<file path="src/rtl/load_store_unit.sv">
// Load/store unit driving a word-only, strobe-triggered data memory; sub-word stores use read-modify-write.
// Optional single-entry word cache enabled by defining LSU_WCACHE_EN (lets cached SB/SH skip the read phase).
module load_store_unit #(
  parameter int MEM_WAIT  = 1,
  parameter int IDX_WIDTH = 30
) (
  input  logic        clk,
  input  logic        rst,
  input  logic        req_valid,
  output logic        req_ready,
  input  logic        req_store,
  input  logic [2:0]  req_funct3,
  input  logic [31:0] req_addr,
  input  logic [31:0] req_wdata,
  output logic        resp_valid,
  output logic [31:0] resp_rdata,
  output logic        resp_err,
  output logic        Mem_Read,
  output logic        Mem_Write,
  output logic [31:0] Address,
  output logic [31:0] Write_Data,
  input  logic [31:0] Read_Data
);

  typedef enum logic [2:0] {IDLE, RD_STB, RD_WAIT, MERGE, WR_STB, RESP} state_t;

  state_t      state_reg, state_next;
  logic        req_ready_reg, req_ready_next;
  logic        resp_valid_reg, resp_valid_next;
  logic        resp_err_reg, resp_err_next;
  logic [31:0] resp_rdata_reg, resp_rdata_next;
  logic        mem_read_reg, mem_read_next;
  logic        mem_write_reg, mem_write_next;
  logic [31:0] address_reg, address_next;
  logic [31:0] write_data_reg, write_data_next;
  logic        store_reg, store_next;
  logic [2:0]  funct3_reg, funct3_next;
  logic [1:0]  off_reg, off_next;
  logic [15:0] wdata_reg, wdata_next;
  logic [2:0]  wait_cnt_reg, wait_cnt_next;
  logic        cache_hit;

`ifdef LSU_WCACHE_EN
  logic                 cache_valid_reg, cache_valid_next;
  logic [IDX_WIDTH-1:0] cache_idx_reg, cache_idx_next;
  logic [31:0]          cache_data_reg, cache_data_next;
`endif

  function automatic logic legal_op(input logic store, input logic [2:0] f3, input logic [1:0] off);
    logic ok;
    if (store) ok = (f3 <= 3'd2);
    else       ok = (f3 != 3'd3) && (f3 != 3'd6) && (f3 != 3'd7);
    // funct3[1:0] encodes access size for every legal code
    case (f3[1:0])
      2'd1:    if (off[0])       ok = 1'b0;
      2'd2:    if (off != 2'd0)  ok = 1'b0;
      default: ;
    endcase
    return ok;
  endfunction

  function automatic logic [31:0] extract(input logic [31:0] word, input logic [1:0] off, input logic [2:0] f3);
    logic [7:0]  b;
    logic [15:0] h;
    logic [31:0] r;
    b = word[{off, 3'b000} +: 8];
    h = word[{off[1], 4'b0000} +: 16];
    case (f3)
      3'd0:    r = {{24{b[7]}}, b};
      3'd1:    r = {{16{h[15]}}, h};
      3'd4:    r = {24'b0, b};
      3'd5:    r = {16'b0, h};
      default: r = word;
    endcase
    return r;
  endfunction

  function automatic logic [31:0] merge(input logic [31:0] word, input logic [1:0] off,
                                        input logic [2:0] f3, input logic [15:0] wd);
    logic [31:0] r;
    r = word;
    if (f3 == 3'd0) r[{off, 3'b000} +: 8]     = wd[7:0];
    else            r[{off[1], 4'b0000} +: 16] = wd;
    return r;
  endfunction

`ifdef LSU_WCACHE_EN
  assign cache_hit = cache_valid_reg && (cache_idx_reg == req_addr[IDX_WIDTH+1:2]);
`else
  assign cache_hit = 1'b0;
`endif

  always_comb begin
    state_next      = state_reg;
    req_ready_next  = 1'b0;
    resp_valid_next = 1'b0;
    resp_err_next   = 1'b0;
    resp_rdata_next = resp_rdata_reg;
    mem_read_next   = 1'b0;
    mem_write_next  = 1'b0;
    address_next    = address_reg;
    write_data_next = write_data_reg;
    store_next      = store_reg;
    funct3_next     = funct3_reg;
    off_next        = off_reg;
    wdata_next      = wdata_reg;
    wait_cnt_next   = wait_cnt_reg;
`ifdef LSU_WCACHE_EN
    cache_valid_next = cache_valid_reg;
    cache_idx_next   = cache_idx_reg;
    cache_data_next  = cache_data_reg;
`endif
    case (state_reg)
      IDLE: begin
        req_ready_next = 1'b1;
        if (req_valid) begin
          req_ready_next = 1'b0;
          store_next     = req_store;
          funct3_next    = req_funct3;
          off_next       = req_addr[1:0];
          wdata_next     = req_wdata[15:0];
          address_next   = 32'(req_addr[IDX_WIDTH+1:2]);
          if (!legal_op(req_store, req_funct3, req_addr[1:0])) begin
            state_next      = RESP;
            resp_valid_next = 1'b1;
            resp_err_next   = 1'b1;
            resp_rdata_next = 32'h0;
          end else if (req_store && req_funct3 == 3'd2) begin
            write_data_next = req_wdata;
            mem_write_next  = 1'b1;
            state_next      = WR_STB;
          end else if (req_store && cache_hit) begin
`ifdef LSU_WCACHE_EN
            write_data_next = merge(cache_data_reg, req_addr[1:0], req_funct3, req_wdata[15:0]);
`endif
            state_next = MERGE;
          end else begin
            mem_read_next = 1'b1;
            state_next    = RD_STB;
          end
        end
      end
      RD_STB: begin
        wait_cnt_next = 3'(MEM_WAIT - 1);
        state_next    = RD_WAIT;
      end
      RD_WAIT: begin
        if (wait_cnt_reg == 3'd0) begin
`ifdef LSU_WCACHE_EN
          cache_valid_next = 1'b1;
          cache_idx_next   = address_reg[IDX_WIDTH-1:0];
          cache_data_next  = Read_Data;
`endif
          // merged word is ready a full cycle before the write strobe rises
          if (store_reg) begin
            write_data_next = merge(Read_Data, off_reg, funct3_reg, wdata_reg);
            state_next      = MERGE;
          end else begin
            resp_rdata_next = extract(Read_Data, off_reg, funct3_reg);
            resp_valid_next = 1'b1;
            state_next      = RESP;
          end
        end else begin
          wait_cnt_next = wait_cnt_reg - 3'd1;
        end
      end
      MERGE: begin
        mem_write_next = 1'b1;
        state_next     = WR_STB;
      end
      WR_STB: begin
`ifdef LSU_WCACHE_EN
        cache_valid_next = 1'b1;
        cache_idx_next   = address_reg[IDX_WIDTH-1:0];
        cache_data_next  = write_data_reg;
`endif
        resp_valid_next = 1'b1;
        resp_rdata_next = 32'h0;
        state_next      = RESP;
      end
      RESP: begin
        req_ready_next = 1'b1;
        state_next     = IDLE;
      end
      default: state_next = IDLE;
    endcase
  end

  always_ff @(posedge clk or posedge rst) begin
    if (rst) begin
      state_reg      <= IDLE;
      req_ready_reg  <= 1'b1;
      resp_valid_reg <= 1'b0;
      resp_err_reg   <= 1'b0;
      resp_rdata_reg <= 32'h0;
      mem_read_reg   <= 1'b0;
      mem_write_reg  <= 1'b0;
      address_reg    <= 32'h0;
      write_data_reg <= 32'h0;
      store_reg      <= 1'b0;
      funct3_reg     <= 3'd0;
      off_reg        <= 2'd0;
      wdata_reg      <= 16'h0;
      wait_cnt_reg   <= 3'd0;
`ifdef LSU_WCACHE_EN
      cache_valid_reg <= 1'b0;
      cache_idx_reg   <= '0;
      cache_data_reg  <= 32'h0;
`endif
    end else begin
      state_reg      <= state_next;
      req_ready_reg  <= req_ready_next;
      resp_valid_reg <= resp_valid_next;
      resp_err_reg   <= resp_err_next;
      resp_rdata_reg <= resp_rdata_next;
      mem_read_reg   <= mem_read_next;
      mem_write_reg  <= mem_write_next;
      address_reg    <= address_next;
      write_data_reg <= write_data_next;
      store_reg      <= store_next;
      funct3_reg     <= funct3_next;
      off_reg        <= off_next;
      wdata_reg      <= wdata_next;
      wait_cnt_reg   <= wait_cnt_next;
`ifdef LSU_WCACHE_EN
      cache_valid_reg <= cache_valid_next;
      cache_idx_reg   <= cache_idx_next;
      cache_data_reg  <= cache_data_next;
`endif
    end
  end

  assign req_ready  = req_ready_reg;
  assign resp_valid = resp_valid_reg;
  assign resp_err   = resp_err_reg;
  assign resp_rdata = resp_rdata_reg;
  assign Mem_Read   = mem_read_reg;
  assign Mem_Write  = mem_write_reg;
  assign Address    = address_reg;
  assign Write_Data = write_data_reg;

endmodule

</file>
<file path="config.mk">
export PLATFORM = ihp-sg13g2
export DESIGN_NAME = load_store_unit
export DESIGN_NICKNAME = d
export VERILOG_FILES = /design/src/rtl/load_store_unit.sv
export SDC_FILE = /design/constraint.sdc
export NUM_CORES = 1
export LEC_CHECK = 0
export ABC_CLOCK_PERIOD_IN_PS = 3000
export BUFFER_PORTS_ARGS = -buffer_cell sg13g2_buf_2
export CAP_MARGIN = 20
export CORE_AREA = 17 17 186 189
export CTS_BUF_LIST = sg13g2_buf_4 sg13g2_buf_8
export DETAILED_ROUTE_END_ITERATION = 16
export DIE_AREA = 0 0 203 206
export MAX_ROUTING_LAYER = Metal4
export PLACE_DENSITY = 0.81
export SLEW_MARGIN = 5
export SYNTH_ARGS = -nofsm -noshare
export SYNTH_HDL_FRONTEND = slang
export SYNTH_SLANG_ARGS = --single-unit
</file>
<file path="constraint.sdc">
create_clock -name clk -period 3 [get_ports clk]
set_input_delay 0.45 -clock clk [delete_from_list [all_inputs] [get_ports clk]]
set_output_delay 0.45 -clock clk [all_outputs]
set_load 0.05 [all_outputs]
</file>
==> flow_metrics.tcl, run 1 <==
set metrics [dict create \
    hold_violations 0 \
    die_y_um 206 \
    fillers 1568 \
    avgRoutedWirePerCell_um 34.19 \
    synthCells 610 \
    syn_area_per_cell_um2 20.14 \
    vias 5541 \
    dpl-instance-area_mm2 0.01389 \
    io_pins 204 \
    switching_share_pct 33.29 \
    grt_use_total_pct 13.38 \
    period_share_pct 58.33 \
    fin_util_pct 52.52 \
    drtAntennaViolNets 0 \
    io_buffer_count 201 \
    crit_top_cell "mux2_1" \
    crit_path_start_kind "flip-flop" \
    hold_path.class "flip-flop to flip-flop" \
    critPathMaxFanout 8 \
    route.detailed.drc 0 \
    crit_arrival_ns 1.93 \
    numCtsBuffers 49 \
    drt-initial-drc-count 394 \
    combPwrFrac_pct 37.7 \
    p_switching_mw 2.895 \
    setup_viol 0 \
    final_area_mm2 0.01505 \
    start_util_pct 42.86 \
    cts_setup_buffers 0 \
    cp_top_family "compound AO/OA/AOI/OAI gates" \
    cp_slowest_cell "o21ai_1" \
    ys_warn_count 1 \
    drv_slew 0 \
    clock_power_share_pct 20.3 \
    synth_area_leaders "dfrbpq_1 (51%), mux2_1 (21%), a21o_1 (3.2%)" \
    crit_path_end_kind "flip-flop" \
    yosysTopAreaCell "dfrbpq_1" \
    postCtsHoldBufs 0 \
    crit_type "flip-flop to flip-flop" \
    netlist_area_mm2 0.01228 \
    place.gp.congestion 0.6763 \
    drv_fanout 1 \
    critPathMaxStageDelay_ns 0.58 \
    ys.flop_type "dfrbpq_1" \
    yosysUniqueCellTypes 34 \
    max_freq_mhz 571.5 \
    tritoncts "built" \
    multi_input_area_mm2 0.005195 \
    power_frac_seq_pct 42.0 \
    viasPerCell 6.318 \
    crit_buf_inv 0 \
    clk_latency_ns 0.30 \
    synth_seq_cells 127 \
    die_x_um 203 \
    synth_top_area_share_pct 50.65 \
    critPathRequiredTime_ns 3.18 \
    fin_nets 981 \
    final_cell_mix "buf_2 (201), mux2_1 (139), dfrbpq_1 (127), buf_1 (69), buf_8 (49)" \
    layout_commonest_cell "buf_2" \
    slew_headroom_pct 74.28 \
    antenna_found_initial 0 \
    grt_pass1_wl_um 44420 \
    ir_drop_uv 6075 \
    grt-ovfl-total 0 \
    power.internal_mw 5.800 \
    cp_cell_sequence "nand2b_1 -> o21ai_1 -> mux2_1 -> mux2_1 -> mux2_1" \
    n_antenna_cell 0 \
    tapCellCount 0 \
    finClkSkew_ns 0.007122 \
    ff_latch_area_mm2 0.006222 \
    cts_max_level 5 \
    drive_gt1_share_pct 30.44 \
    tns_ns 0 \
    violations "fanout limit" \
    cts_resized 0 \
    grt_start_max_net_pins 17 \
    maxCapViolCount 0 \
    syn_to_final_growth_pct 22.54 \
    grt_pass1_vias 5834 \
    power.leakage_nw 956.8 \
    root_buffer "buf_8" \
    clk_pin_slew_worst_paths_ns 0.02 \
    whs_ns 0.2875 \
    row_count 45 \
    core_area_mm2 0.02866 \
    wirelength_um 29990 \
    clock_path_buffers 3 \
    post-route-min-period_ns 1.750 \
    worst_pin_slew_ns 0.6449 \
    rsz0062_at_grt "no" \
    die_area_mm2 0.04182 \
    dr.pass1.iters 4 \
    synth-seq-area-share_pct 50.65 \
    cts_sinks 127 \
    p_per_area_mw_per_mm2 577.7 \
    status "finished with violations" \
    dp_hpwl_um 24150 \
]
-- path summary, 6_finish.rpt --
path	startpoint	end	slack, ns	depth (start not counted)
worst min-delay path	wdata_reg[8]	wdata_reg[8]	0.29	2
worst max-delay path	off_reg[0]	Write_Data[17]	1.25	5
max in group asynchronous	rst	resp_rdata[21]	1.61	5
worst max register to register	off_reg[0]	Write_Data[17]	1.25	5
min in group asynchronous	rst	wdata_reg[5]	0.60	2
worst min register to register	wdata_reg[8]	wdata_reg[8]	0.29	2
-- worst register-to-register path, stage by stage (launching register included) --
cell      delay, ns
dfrbpq_1       0.28
nand2b_1       0.25
o21ai_1        0.58
mux2_1         0.28
mux2_1         0.12
mux2_1         0.11
-- layout make-up --
| cell class | count | area share, % |
|---|---|---|
| Inverter | 25 | 0.9040 |
| Clock inverter | 1 | 0.03616 |
| Timing Repair Buffer | 270 | 15.44 |
| Multi-Input combinational cell | 403 | 34.51 |
| Clock buffer | 49 | 7.678 |
| Tie cell | 2 | 0.09643 |
| Sequential cell | 127 | 41.33 |
-- Yosys cell counts (13+ instances only) --
cell      number
nand2b_1      14
a21oi_1       42
mux2_1       139
inv_1         25
dfrbpq_1     127
buf_4         13
nand2_1       30
a21o_1        31
buf_2         17
buf_1         14
nor3_1        34
a22oi_1       25
nor2_1        18
-- logic make-up (layout without fill, tap and decap cells) --
kind of cell    Yosys count  in the layout  share of synthesized area (%)
buf+inv                  79            345                          7.002
simple gates            137            137                          10.10
other cells               1              2                        0.05909
compound gates          126            126                          11.34
flops                   127            127                          50.65
mux                     140            140                          20.84
-- power groups by stage --
stage | clock network, mW | logic, mW | registers [mW]
6_report | 1.76 | 3.28 | 3.65
5_1_grt | 1.85 | 3.49 | 3.72
2_1_floorplan | 0 | 1.74 | 4.48
3_5_place_dp | 0 | 3.27 | 3.67
4_1_cts | 1.77 | 3.28 | 3.66
3_3_place_gp | 0 | 3.22 | 3.65
-- stage by stage --
| step | power [mW] | setup slack [ns] | instances |
|---|---|---|---|
| floorplan | 6.215 | 0.1698 | 611 |
| global placement | 6.870 | 1.245 | 827 |
| detailed placement | 6.936 | 1.202 | 827 |
| CTS | 8.710 | 1.232 | 877 |
| global route | 9.063 | 1.069 | 877 |
| finish | 8.696 | 1.250 | 877 |
-- routing by layer --
layer / GRT usage (%) / wire (um)
Metal2: 24.44 / 15520
Metal3: 14.93 / 13330
Metal4: 0.2491 / 1133
Metal5: - / 0
(Power assumes the default switching activity.)
==> run 2: changes to the inputs <==
- ABC_AREA: unset -> 1
- ABC_CLOCK_PERIOD_IN_PS: 3000 -> 1500
- CORE_AREA: 17 17 186 189 -> 17 17 188 191
- DIE_AREA: 0 0 203 206 -> 0 0 205 208
- clock period: 3 -> 1.5 ns (I/O delays scaled with it)
==> run 2 against run 1 <==
The run still ends with fanout limit unresolved. Area after synthesis rose by 2.5%. Design area rose by 5.8%. Setup slack got worse by 1.1 ns. Final cell count rose by 33%. First-iteration DRC count rose by 0.51%. Critical path depth rose by 4. Critical path type unchanged.
==> flow_metrics.tcl, run 2 <==
set metrics [dict create \
    vias 6646 \
    cts_max_level 5 \
    io_pins 204 \
    setup_viol 0 \
    cts_sinks 127 \
    cts_setup_buffers 0 \
    critPathMaxStageDelay_ns 0.24 \
    dr_wl_metal3_um 14640 \
    die_area_mm2 0.04264 \
    grt_use_total_pct 13.62 \
    crit_top_cell "buf_1" \
    root_buffer "buf_8" \
    synthTopCellsByCount "nand2_1 (271), dfrbpq_1 (127), nor2_1 (94)" \
    switching_share_pct 35.99 \
    use_metal4_pct 0.2014 \
    top_usage_layer "Metal2" \
    synth_top_area_share_pct 49.44 \
    violations "fanout limit" \
    synth_area_leaders "dfrbpq_1 (49%), nand2_1 (16%), nor2_1 (5.4%)" \
    grt_pass1_wl_um 47100 \
    drtAntennaViolNets 0 \
    n_antenna_cell 0 \
    synth-seq-area-share_pct 49.44 \
    ir_drop_uv 14320 \
    io_buffer_count 201 \
    ys.flop_type "dfrbpq_1" \
    netlist_area_mm2 0.01258 \
    ys_warn_count 1 \
    fillers 1638 \
    tns_ns 0 \
    status "finished with violations" \
    core_area_mm2 0.02899 \
    row_count 45 \
    numCtsBuffers 49 \
    drv_slew 0 \
    synthCells 856 \
    power.internal_mw 11.25 \
    clk_pin_slew_worst_paths_ns 0.02 \
    cp_cell_sequence "inv_1 -> nor3_2 -> buf_1 -> buf_1 -> buf_1 -> nor2_1 -> a21oi_1 -> nand2_1 -> nand2_1" \
    period_share_pct 90.51 \
    start_util_pct 43.42 \
    dpl-instance-area_mm2 0.01476 \
    hold_start "req_wdata[0]" \
    grt_pass1_vias 6927 \
    slew_headroom_pct 84.65 \
    synth_seq_cells 127 \
    p_per_area_mw_per_mm2 1104 \
    tapCellCount 0 \
    max_freq_mhz 736.6 \
    drv_fanout 1 \
    dr.pass1.iters 6 \
    rr_worst_depth 9 \
    metal4WireLength_um 1302 \
    maxCapViolCount 0 \
    post-route-min-period_ns 1.358 \
    die_x_um 205 \
    rsz0062_at_grt "no" \
    clk_latency_ns 0.30 \
    clock_path_buffers 3 \
    crit_type "flip-flop to flip-flop" \
    hold_violations 0 \
    fin_nets 1267 \
    p_switching_mw 6.328 \
    critPathMaxFanout 8 \
    syn_area_per_cell_um2 14.70 \
    dp_hpwl_um 25580 \
    drive_gt1_share_pct 27.17 \
    combPwrFrac_pct 38.6 \
    p_total_mw 17.58 \
    postCtsHoldBufs 0 \
    critPathRequiredTime_ns 1.68 \
    tritoncts "built" \
    yosysTopAreaCell "dfrbpq_1" \
    crit_arrival_ns 1.54 \
    hold_path.class "input port to flip-flop" \
    clock_power_share_pct 19.9 \
    cts_resized 0 \
    avgRoutedWirePerCell_um 26.91 \
    min_path_cells 3 \
    place.gp.congestion 0.7185 \
    final_cell_mix "nand2_1 (271), buf_2 (210), dfrbpq_1 (127), nor2_1 (94), buf_1 (87)" \
    yosysUniqueCellTypes 24 \
    antenna_found_initial 0 \
    final_area_mm2 0.01592 \
    finClkSkew_ns 0.005749 \
    grt-ovfl-total 0 \
    worst_pin_slew_ns 0.3849 \
    layout_commonest_cell "nand2_1" \
    crit_path_end_kind "flip-flop" \
    wl_metal2_um 15360 \
    cp_slowest_cell "dfrbpq_1" \
    crit_start "state_reg[1]" \
    drt-initial-drc-count 396 \
    reg2reg_from "state_reg[1]" \
    route.detailed.drc 0 \
    grt.metal2_usage_pct 23.48 \
    wirelength_um 31300 \
    die_y_um 208 \
    power.leakage_nw 918.2 \
    syn_to_final_growth_pct 26.53 \
    power_frac_seq_pct 41.6 \
    grt_use_metal3_pct 16.33 \
    grt_start_max_net_pins 17 \
    viasPerCell 5.715 \
    yosysMostFrequentCell "nand2_1" \
    crit_path_start_kind "flip-flop" \
]
## run 2: power by group through the flow
stage / clock network (mW) / registers (mW) / logic [mW]
detailed placement: 0 / 7.33 / 6.75
floorplan: 0 / 9.05 / 2.99
global route: 3.70 / 7.42 / 7.31
CTS: 3.54 / 7.31 / 6.78
finish: 3.50 / 7.31 / 6.78
global placement: 0 / 7.29 / 6.66
## run 2: cell families after synthesis
kind of cell / count (synthesis) / synth area share [%]
other: 1 / 0.05767
AOI/OAI and AO/OA: 112 / 8.300
and+or+nand+nor: 483 / 30.31
buffers and inverters: 97 / 6.704
muxes: 36 / 5.191
DFF: 127 / 49.44
## run 2: area by class of cell
class	count	area (um2)	share of cell area (%)
clock buffer	49	1156	7.258
timing repair buffer	307	2754	17.30
clock inverter	1	5.443	0.03418
multi-input combinational	631	5512	34.62
tie	2	14.52	0.09116
sequential	127	6222	39.07
inverter	46	259.5	1.629
## run 2: final timing paths
kind	end	slack, ns
max	Write_Data[2]	0.14
min	wdata_reg[0]	0.10
max reg2reg	Write_Data[2]	0.14
min reg2reg	wait_cnt_reg[2]	0.28
max in group asynchronous	Write_Data[4]	0.79
min in group asynchronous	store_reg	0.17
## run 2: through the flow
step | setup WS [ns] | utilization [%] | instances | hold slack, ns
floorplan | 0.3503 | - | 857 | 0.2590
global placement | 0.1683 | 50.93 | 1113 | 0.2727
detailed placement | 0.1057 | 50.93 | 1113 | 0.2779
CTS | 0.1488 | 54.94 | 1163 | 0.08146
global route | 0.03912 | 54.94 | 1163 | 0.06958
finish | 0.1424 | 54.94 | 1163 | 0.1013
## run 2: critical path, delay by kind of cell, from the launching register on
kind                   cells  cell delay, ns
flip-flops                 1            0.24
AO/OA/AOI/OAI              1            0.08
AND/OR/NAND/NOR            4            0.28
buffers and inverters      4            0.65
## run 2: per-layer routing
| metal | up-vias | part of all wire, % |
|---|---|---|
| Metal5 | - | 0 |
| Metal4 | 0 | 4.2 |
| Metal3 | 223 | 47 |
| Metal2 | 2949 | 49 |
| Metal1 | 3474 | - |
==> run 3: changes to the inputs <==
- MAX_ROUTING_LAYER: Metal4 -> unset
==> run 3 against run 2 <==
The flow still finishes with violations (fanout limit). Sequential cell count did not move. Critical endpoint is now Write_Data[17]. Worst hold slack barely moved. Combinational power about the same. Clock power is essentially flat. Setup slack better by 0.0028 ns. Fmax rose by 0.21%. Critical path depth down 2.
==> flow_metrics.tcl, run 3 (synthesis gave the netlist of run 2 again) <==
set metrics [dict create \
    status "finished with violations" \
    violations "fanout limit" \
    grt-ovfl-total 0 \
    critPathMaxFanout 8 \
    numCtsBuffers 49 \
    viasPerCell 5.715 \
    critPathMaxStageDelay_ns 0.33 \
    dpl-instance-area_mm2 0.01476 \
    critPathRequiredTime_ns 1.67 \
    hold_path.class "input port to flip-flop" \
    finClkSkew_ns 0.005983 \
    drtAntennaViolNets 0 \
    maxCapViolCount 0 \
    fin_util_pct 54.94 \
    min_path_cells 3 \
    p_per_area_mw_per_mm2 1104 \
    drv_slew 0 \
    max_freq_mhz 738.1 \
    tns_ns 0 \
    pre_cts_ws_ns 0.1057 \
    grt_start_max_net_pins 17 \
    reg2reg_slack_ns 0.15 \
    crit_top_cell "nor2_1" \
    endpoint "Write_Data[17]" \
    worst_pin_slew_ns 0.3861 \
    ir_drop_uv 14290 \
    drive_gt1_share_pct 27.17 \
    cts_setup_buffers 0 \
    syn_to_final_growth_pct 26.53 \
    clk_pin_slew_worst_paths_ns 0.02 \
    dp.cells 1113 \
    grt_use_total_pct 9.786 \
    die_y_um 208 \
    root_buffer "buf_8" \
    antenna_found_initial 0 \
    row_count 45 \
    cp_top_family "simple AND/OR/NAND/NOR gates" \
    rsz0062_at_grt "no" \
    dp_hpwl_um 25580 \
    layout_commonest_cell "nand2_1" \
    dr.pass1.iters 4 \
    fin_nets 1267 \
    drv_fanout 1 \
    drt-initial-drc-count 400 \
    rr_worst_depth 7 \
    wirelength_um 31220 \
    grt_pass1_wl_um 46920 \
    route.detailed.drc 0 \
    final_cell_mix "nand2_1 (271), buf_2 (210), dfrbpq_1 (127), nor2_1 (94), buf_1 (87)" \
    place.gp.congestion 0.5733 \
    fin_ws_ns 0.1452 \
    crit_path_start_kind "flip-flop" \
    period_share_pct 90.32 \
    cts_max_level 5 \
    regToRegEndpoint "Write_Data[17]" \
    die_area_mm2 0.04264 \
    setup_viol 0 \
    reg2reg_from "off_reg[1]" \
    cp_slowest_cell "nor2_1" \
    crit_type "flip-flop to flip-flop" \
    power.leakage_nw 918.2 \
    crit_buf_inv 2 \
    clk_latency_ns 0.30 \
    crit_arrival_ns 1.53 \
    io_buffer_count 201 \
    clock_path_buffers 3 \
    n_antenna_cell 0 \
    core_area_mm2 0.02899 \
    start_util_pct 43.42 \
    hold_violations 0 \
    tapCellCount 0 \
    cp_cell_sequence "inv_2 -> buf_1 -> nor2_1 -> nor2_1 -> nor3_1 -> nor2_1 -> nor2_1" \
    crit_start "off_reg[1]" \
    fin_cells 1163 \
    vias 6646 \
    cp.depth 7 \
    postCtsHoldBufs 0 \
    cts_sinks 127 \
    slew_headroom_pct 84.60 \
    die_x_um 205 \
    tritoncts "built" \
    avgRoutedWirePerCell_um 26.84 \
    post-route-min-period_ns 1.355 \
    crit_path_end_kind "flip-flop" \
    p_total_mw 17.58 \
    grt_pass1_vias 6893 \
    final_area_mm2 0.01592 \
    cts_resized 0 \
    io_pins 204 \
    whs_ns 0.1013 \
]
-- run 3: cell counts in the layout (fill, tap and decap cells not counted) --
No cell type changed its count.
-- run 3: cell type report --
type	instances	area, um2
Clock buffer	49	1156
Tie cell	2	14.52
Inverter	46	259.5
Timing Repair Buffer	307	2754
Clock inverter	1	5.443
Fill cell	1638	13060
Sequential cell	127	6222
Multi-Input combinational cell	631	5512
-- run 3: worst min-delay path by stage --
stage / end / slack [ns] / from
after CTS: Address[1] / 0.08 / req_addr[3]
after global routing: Address[19] / 0.08 / req_addr[21]
after floorplan: wait_cnt_reg[2] / 0.26 / wait_cnt_reg[2]
after detailed placement: wait_cnt_reg[2] / 0.28 / wait_cnt_reg[2]
after global placement: wait_cnt_reg[2] / 0.27 / wait_cnt_reg[2]
final: wdata_reg[0] / 0.10 / req_wdata[0]
-- run 3: metal layers --
layer | vias to the layer above | track usage (%) | routed length, um
Metal5 | - | 0 | 0
Metal2 | 2967 | 23.39 | 15220
Metal1 | 3473 | - | -
Metal3 | 206 | 16.38 | 14620
Metal4 | 0 | 0.1908 | 1384
-- run 3: where the power goes --
part	total, mW	internal [mW]	switching [mW]
Sequential	7.30	6.69	0.614
Clock	3.49	2.38	1.11
Combinational	6.78	2.18	4.60
Total	17.6	11.3	6.32
-- run 3: worst reg2reg max path, stage by stage, from the launching register on --
cell and delay, ns:
dfrbpq_1 0.23, inv_2 0.05, buf_1 0.13, nor2_1 0.33
nor2_1 0.10, nor3_1 0.23, nor2_1 0.09, nor2_1 0.06
